===== src/rtl/alu_op_sequencer.sv =====
// Byte-stream command sequencer for an external 8-bit ALU: header/A/B frames in, registered result out.
// Optional macro ALU_SEQ_ACC_EN enables 2-byte accumulate frames (header bit 3 loads A from the last result).
module alu_op_sequencer #(
    parameter int SETTLE_CYCLES = 1
) (
    input  logic       clk,
    input  logic       rst,
    input  logic [7:0] in_data,
    input  logic       in_valid,
    output logic       in_ready,
    output logic [7:0] alu_a,
    output logic [7:0] alu_b,
    output logic [2:0] alu_sel,
    input  logic [7:0] alu_result,
    input  logic       alu_zero,
    input  logic       alu_carry,
    output logic [7:0] out_data,
    output logic [1:0] out_flags,
    output logic       out_valid,
    input  logic       out_ready,
    output logic       busy
);

    localparam int SETTLE_EFF = (SETTLE_CYCLES < 1) ? 1 : SETTLE_CYCLES;
    localparam int CNT_W = (SETTLE_EFF > 1) ? $clog2(SETTLE_EFF) : 1;
    localparam logic [CNT_W-1:0] CNT_LAST = CNT_W'(SETTLE_EFF - 1);

    typedef enum logic [2:0] {
        HDR   = 3'd0,
        GET_A = 3'd1,
        GET_B = 3'd2,
        EXEC  = 3'd3,
        DONE  = 3'd4
    } state_t;

    state_t           state_r;
    logic [CNT_W-1:0] settle_cnt_r;
    logic             in_xfer_s;
    logic             out_xfer_s;
    logic             acc_hdr_s;
    logic [7:0]       acc_val_s;

`ifdef ALU_SEQ_ACC_EN
    logic [7:0] acc_q;

    // Last captured ALU result, reused as operand A by accumulate frames.
    always_ff @(posedge clk or posedge rst) begin
        if (rst) begin
            acc_q <= 8'h00;
        end else if (state_r == EXEC && settle_cnt_r == CNT_LAST) begin
            acc_q <= alu_result;
        end
    end
`endif

    // Handshake decode; in_ready/out_valid are registered so these are glitch-free.
    always_comb begin
        in_xfer_s  = in_valid & in_ready;
        out_xfer_s = out_valid & out_ready;
`ifdef ALU_SEQ_ACC_EN
        acc_hdr_s  = in_data[3];
        acc_val_s  = acc_q;
`else
        acc_hdr_s  = 1'b0;
        acc_val_s  = 8'h00;
`endif
    end

    // Frame FSM; status outputs are registered together with the next state.
    always_ff @(posedge clk or posedge rst) begin
        if (rst) begin
            state_r      <= HDR;
            settle_cnt_r <= '0;
            alu_a        <= 8'h00;
            alu_b        <= 8'h00;
            alu_sel      <= 3'b000;
            out_data     <= 8'h00;
            out_flags    <= 2'b00;
            in_ready     <= 1'b1;
            out_valid    <= 1'b0;
            busy         <= 1'b0;
        end else begin
            case (state_r)
                HDR: begin
                    if (in_xfer_s) begin
                        alu_sel <= in_data[2:0];
                        busy    <= 1'b1;
                        if (acc_hdr_s) begin
                            alu_a   <= acc_val_s;
                            state_r <= GET_B;
                        end else begin
                            state_r <= GET_A;
                        end
                    end
                end
                GET_A: begin
                    if (in_xfer_s) begin
                        alu_a   <= in_data;
                        state_r <= GET_B;
                    end
                end
                GET_B: begin
                    if (in_xfer_s) begin
                        alu_b        <= in_data;
                        settle_cnt_r <= '0;
                        in_ready     <= 1'b0;
                        state_r      <= EXEC;
                    end
                end
                EXEC: begin
                    if (settle_cnt_r == CNT_LAST) begin
                        out_data  <= alu_result;
                        out_flags <= {alu_carry, alu_zero};
                        out_valid <= 1'b1;
                        state_r   <= DONE;
                    end else begin
                        settle_cnt_r <= settle_cnt_r + CNT_W'(1);
                    end
                end
                DONE: begin
                    if (out_xfer_s) begin
                        out_valid <= 1'b0;
                        in_ready  <= 1'b1;
                        busy      <= 1'b0;
                        state_r   <= HDR;
                    end
                end
                default: begin
                    state_r   <= HDR;
                    in_ready  <= 1'b1;
                    out_valid <= 1'b0;
                    busy      <= 1'b0;
                end
            endcase
        end
    end

endmodule


===== config.mk =====
export PLATFORM = ihp-sg13g2
export DESIGN_NAME = alu_op_sequencer
export DESIGN_NICKNAME = d
export VERILOG_FILES = /design/src/rtl/alu_op_sequencer.sv
export SDC_FILE = /design/constraint.sdc
export NUM_CORES = 1
export LEC_CHECK = 0
export ABC_CLOCK_PERIOD_IN_PS = 1400
export BUFFER_PORTS_ARGS = -buffer_cell sg13g2_buf_2
export CORE_AREA = 30 30 103 113
export CTS_BUF_LIST = sg13g2_buf_4
export CTS_CLUSTER_DIAMETER = 120
export CTS_CLUSTER_SIZE = 5
export DETAILED_ROUTE_END_ITERATION = 10
export DIE_AREA = 0 0 133 143
export PLACE_DENSITY = 0.72
export REMOVE_ABC_BUFFERS = 1
export SYNTH_ARGS = -nofsm -noshare
export SYNTH_HDL_FRONTEND = slang
export SYNTH_SLANG_ARGS = --single-unit

===== constraint.sdc =====
create_clock -name clk -period 1.4 [get_ports clk]
set_input_delay 0.07 -clock clk [delete_from_list [all_inputs] [get_ports clk]]
set_output_delay 0.07 -clock clk [all_outputs]
set_load 0.02 [all_outputs]

==> flow_summary.rst <==
.. list-table::
   :header-rows: 1

   * - Metric
     - Value
   * - Final sum of negative setup slack
     - 0 ns
   * - Switching share of power
     - 25.8%
   * - Remaining DRCs
     - 0
   * - Number of cells on the worst reg-to-reg path
     - 4
   * - Predominant post-synthesis flop cell
     - dfrbpq_1
   * - Worst r2r src
     - state_r[0]$_DFFE_PP0P_
   * - Placed Cells
     - 150
   * - Startpoint-to-endpoint class of the critical path
     - reg -> reg
   * - Lkg Pwr
     - 181 nW
   * - Detail-routed via count per cell
     - 5.41
   * - Vias in the first global route
     - 1030
   * - Final RePlAce weighted congestion
     - 0.545
   * - Routed vias
     - 888
   * - WL Metal4
     - 0 um
   * - Count of endpoints failing hold in the final timing report
     - 0
   * - Wire length on Metal2
     - 2400 um
   * - Final HPWL from detailed placement
     - 4350 um
   * - Maximum resistive drop on vdd
     - 7.93 mV
   * - Global routing usage on Metal4
     - 0%
   * - Worst skew pair latency
     - 0.22 ns
   * - Register-to-register path setup slack
     - 0.27 ns
   * - TritonCTS clock tree
     - done
   * - Number of resized instances in the post-cts repair step
     - 0
   * - Number of cells in the finished layout apart from fillers
     - 164
   * - Result of the run
     - finished, final reports clean
   * - Area of the core region
     - 5750 sq um
   * - Final net count
     - 183
   * - Number of inserted filler cells in the final layout
     - 305
   * - Register bit total from synthesis
     - 35
   * - Launch instance of the worst min-delay path
     - alu_result[0]
   * - Antenna violations before repair
     - 0
   * - Reg-to-reg critical path endpoint
     - alu_a[4]$_DFFE_PP0P_
   * - Startpoint kind of the worst setup timing path
     - flip-flop
   * - Sequential-to-total area share from yosys stat
     - 68.5%
   * - Fraction of the cycle the final worst path needs
     - 80.5%
   * - Area of combinational cells with multiple inputs
     - 738 sq um
   * - Combinational fraction of design power
     - 29.8%
   * - Max Clock Freq
     - 887 MHz
   * - Area overhead of the layout relative to synthesis
     - 27.1%
   * - Max-slew headroom
     - 86.6%
   * - Pin slew with the least headroom to its limit
     - 0.337 ns
   * - Clock Pin Slew Worst Setup and Hold Paths
     - 0.04 ns
   * - Final hold slack
     - 0.0344 ns
   * - Internal
     - 2.84 mW
   * - Maximum capacitance violations
     - 0
   * - Data required time at the worst endpoint
     - 1.50 ns
   * - Average detailed-routed wire length per instance
     - 31.9 um
   * - Area share of the largest cell type after synthesis
     - 68.5%
   * - Postcts setup bufs
     - 0
   * - Fraction of final layout cells with drive strength greater than 1
     - 41.5%
   * - Maximum number of buffers from clock root to sink
     - 2
   * - Final wirelength
     - 5230 um
   * - Clock network power share
     - 12.5%
   * - Total area of sequential cells
     - 1710 sq um
   * - Die area
     - 19000 sq um
   * - Metal3 track demand over resource
     - 7.29%
   * - Number of pins with negative max-slew slack in the final report
     - 0
   * - Tap cell count
     - 0
   * - Busiest grt layer
     - Metal2
   * - First-pass iteration count of the detailed router
     - 4
   * - Net switching power of the design
     - 0.984 mW
   * - Metal2 track utilization from global routing
     - 8.26%
   * - Number of rows created at floorplan
     - 21
   * - Synth cell count leaders
     - dfrbpq_1 (35), mux2_1 (29), inv_1 (6)
   * - Most frequent cell after synthesis
     - dfrbpq_1
   * - Max-fanout violation count
     - 0
   * - Critical-path maximum fanout
     - 8
   * - I/O Pins
     - 54
   * - Min-Delay Path Class
     - in -> reg
   * - Total of endpoints with negative setup slack in the final report
     - 0
   * - Antenna Violating Nets Remaining
     - 0
   * - RSZ-0062 raised after global routing
     - no
   * - Avg Inst Size Synth
     - 27.5 sq um
   * - Post-place setup slack
     - 0.264 ns
   * - Grt total ovfl
     - 0
   * - Clock root buffer
     - buf_4
   * - Yosys synthesis warning count
     - 1
   * - Ant diodes
     - 0
   * - Width of the chip
     - 133 um
   * - Power per Cell Area
     - 1200 nW/um^2
   * - Number of distinct library cells after synthesis
     - 18
   * - Global-route wire length before repair
     - 7460 um
   * - Clock Sinks
     - 35
   * - Starting density of the core
     - 43.5%
   * - H-tree level count
     - 3
   * - Clock period minus worst slack
     - 1.13 ns
   * - Metal3 wire len
     - 2830 um
   * - End of the critical path
     - alu_a[4]$_DFFE_PP0P_
   * - Hold buffers post-CTS
     - 0
   * - Total power of the final layout
     - 3.82 mW
   * - Arrival @ worst endpoint
     - 1.23 ns
   * - First-iteration detailed-routing DRC count
     - 17
   * - Biggest area consumer among synthesized cells
     - dfrbpq_1
   * - Setup clock skew after layout
     - 0.00531 ns
   * - Die height
     - 143 um
   * - Top area cells in the synthesized netlist
     - dfrbpq_1 (68%), mux2_1 (21%), a21oi_1 (1.4%)
   * - Number of input and output port buffers inserted
     - 53
   * - Final setup slack of the worst path
     - 0.273 ns
   * - Total CTS buffers
     - 9
   * - Sequential share of power
     - 57.7%
   * - Overall track demand over capacity in global routing
     - 3.87%
   * - Post-Syn Area
     - 2500 sq um
   * - Critical path endpoint category
     - flip-flop
   * - Maximum number of pins on one net before global-route repair
     - 9
   * - Cell count after synthesis
     - 91
   * - Critical Path Start
     - state_r[0]$_DFFE_PP0P_
## critical path: stages (launching register included)
cell      delay, ns
dfrbpq_1       0.26
nand2b_1       0.12
nor3_2         0.19
buf_1          0.23
mux2_1         0.20
## how the worst min path moves through the flow
| stage | to | slack (ns) | cells after the start |
|---|---|---|---|
| finish | out_data[0]$_DFFE_PP0P_ | 0.03 | 2 |
| global placement | out_flags[0]$_DFFE_PP0P_ | 0.26 | 2 |
| detailed placement | out_data[7]$_DFFE_PP0P_ | 0.26 | 2 |
| global route | out_data[7]$_DFFE_PP0P_ | 0.02 | 2 |
| floorplan | alu_b[2]$_DFFE_PP0P_ | 0.20 | 1 |
| CTS | out_data[0]$_DFFE_PP0P_ | 0.03 | 2 |
## cell usage in the layout, fill, tap and decap left out, drive strengths merged
cell type	Yosys	layout
a21oi	4	4
buf	2	70
dfrbpq	35	35
inv	6	11
mux2	30	30
nand2	1	1
nand2b	2	2
nand3	1	1
nand4	1	1
nor2	3	3
nor3	2	2
nor4	1	1
o21ai	1	1
or2	1	1
or4	1	1
## sequential cells by signal, summed over array words and instances (netlist names)
signal	count
alu_sel	3
in_ready	1
alu_b	8
out_flags	2
busy	1
out_data	8
state_r	3
alu_a	8
out_valid	1
## power groups by stage
stage | Sequential (mW) | Clock (mW) | Combinational [mW]
final | 2.21 | 0.477 | 1.14
after global routing | 2.25 | 0.523 | 1.24
after CTS | 2.21 | 0.489 | 1.17
after detailed placement | 2.22 | 0 | 1.18
after global placement | 2.21 | 0 | 1.16
after floorplan | 2.43 | 0 | 0.441
## stage by stage
step,utilization (%),area (sq um)
3_5_place_dp,52.6,3020
2_1_floorplan,-,2490
4_1_cts,55.3,3180
5_1_grt,55.3,3180
3_3_place_gp,52.6,3020
6_report,55.3,3180
## cell families (layout without fill, tap and decap cells)
kind of cell           count (synthesis)  after routing  share of synthesized area (%)
AO/OA/AOI/OAI                          5              5                           1.81
buffers and inverters                  8             81                           2.03
flip-flops                            35             35                           68.5
multiplexers                          30             30                           21.8
AND/OR/NAND/NOR                       13             13                           5.87
## area by class of cell
| cell class | count | area share (%) |
|---|---|---|
| inverters | 6 | 1.03 |
| clock buffers | 9 | 4.10 |
| clock inverters | 5 | 0.855 |
| multi-input cells | 48 | 23.2 |
| flip-flops and latches | 35 | 53.9 |
| repair buffers | 61 | 16.9 |
## layer usage
metal	vias up	share of wire, %
Metal5	-	0
Metal4	0	0
Metal3	0	54
Metal2	398	46
Metal1	490	-
No activity file was read; power rests on OpenSTA's default activity.
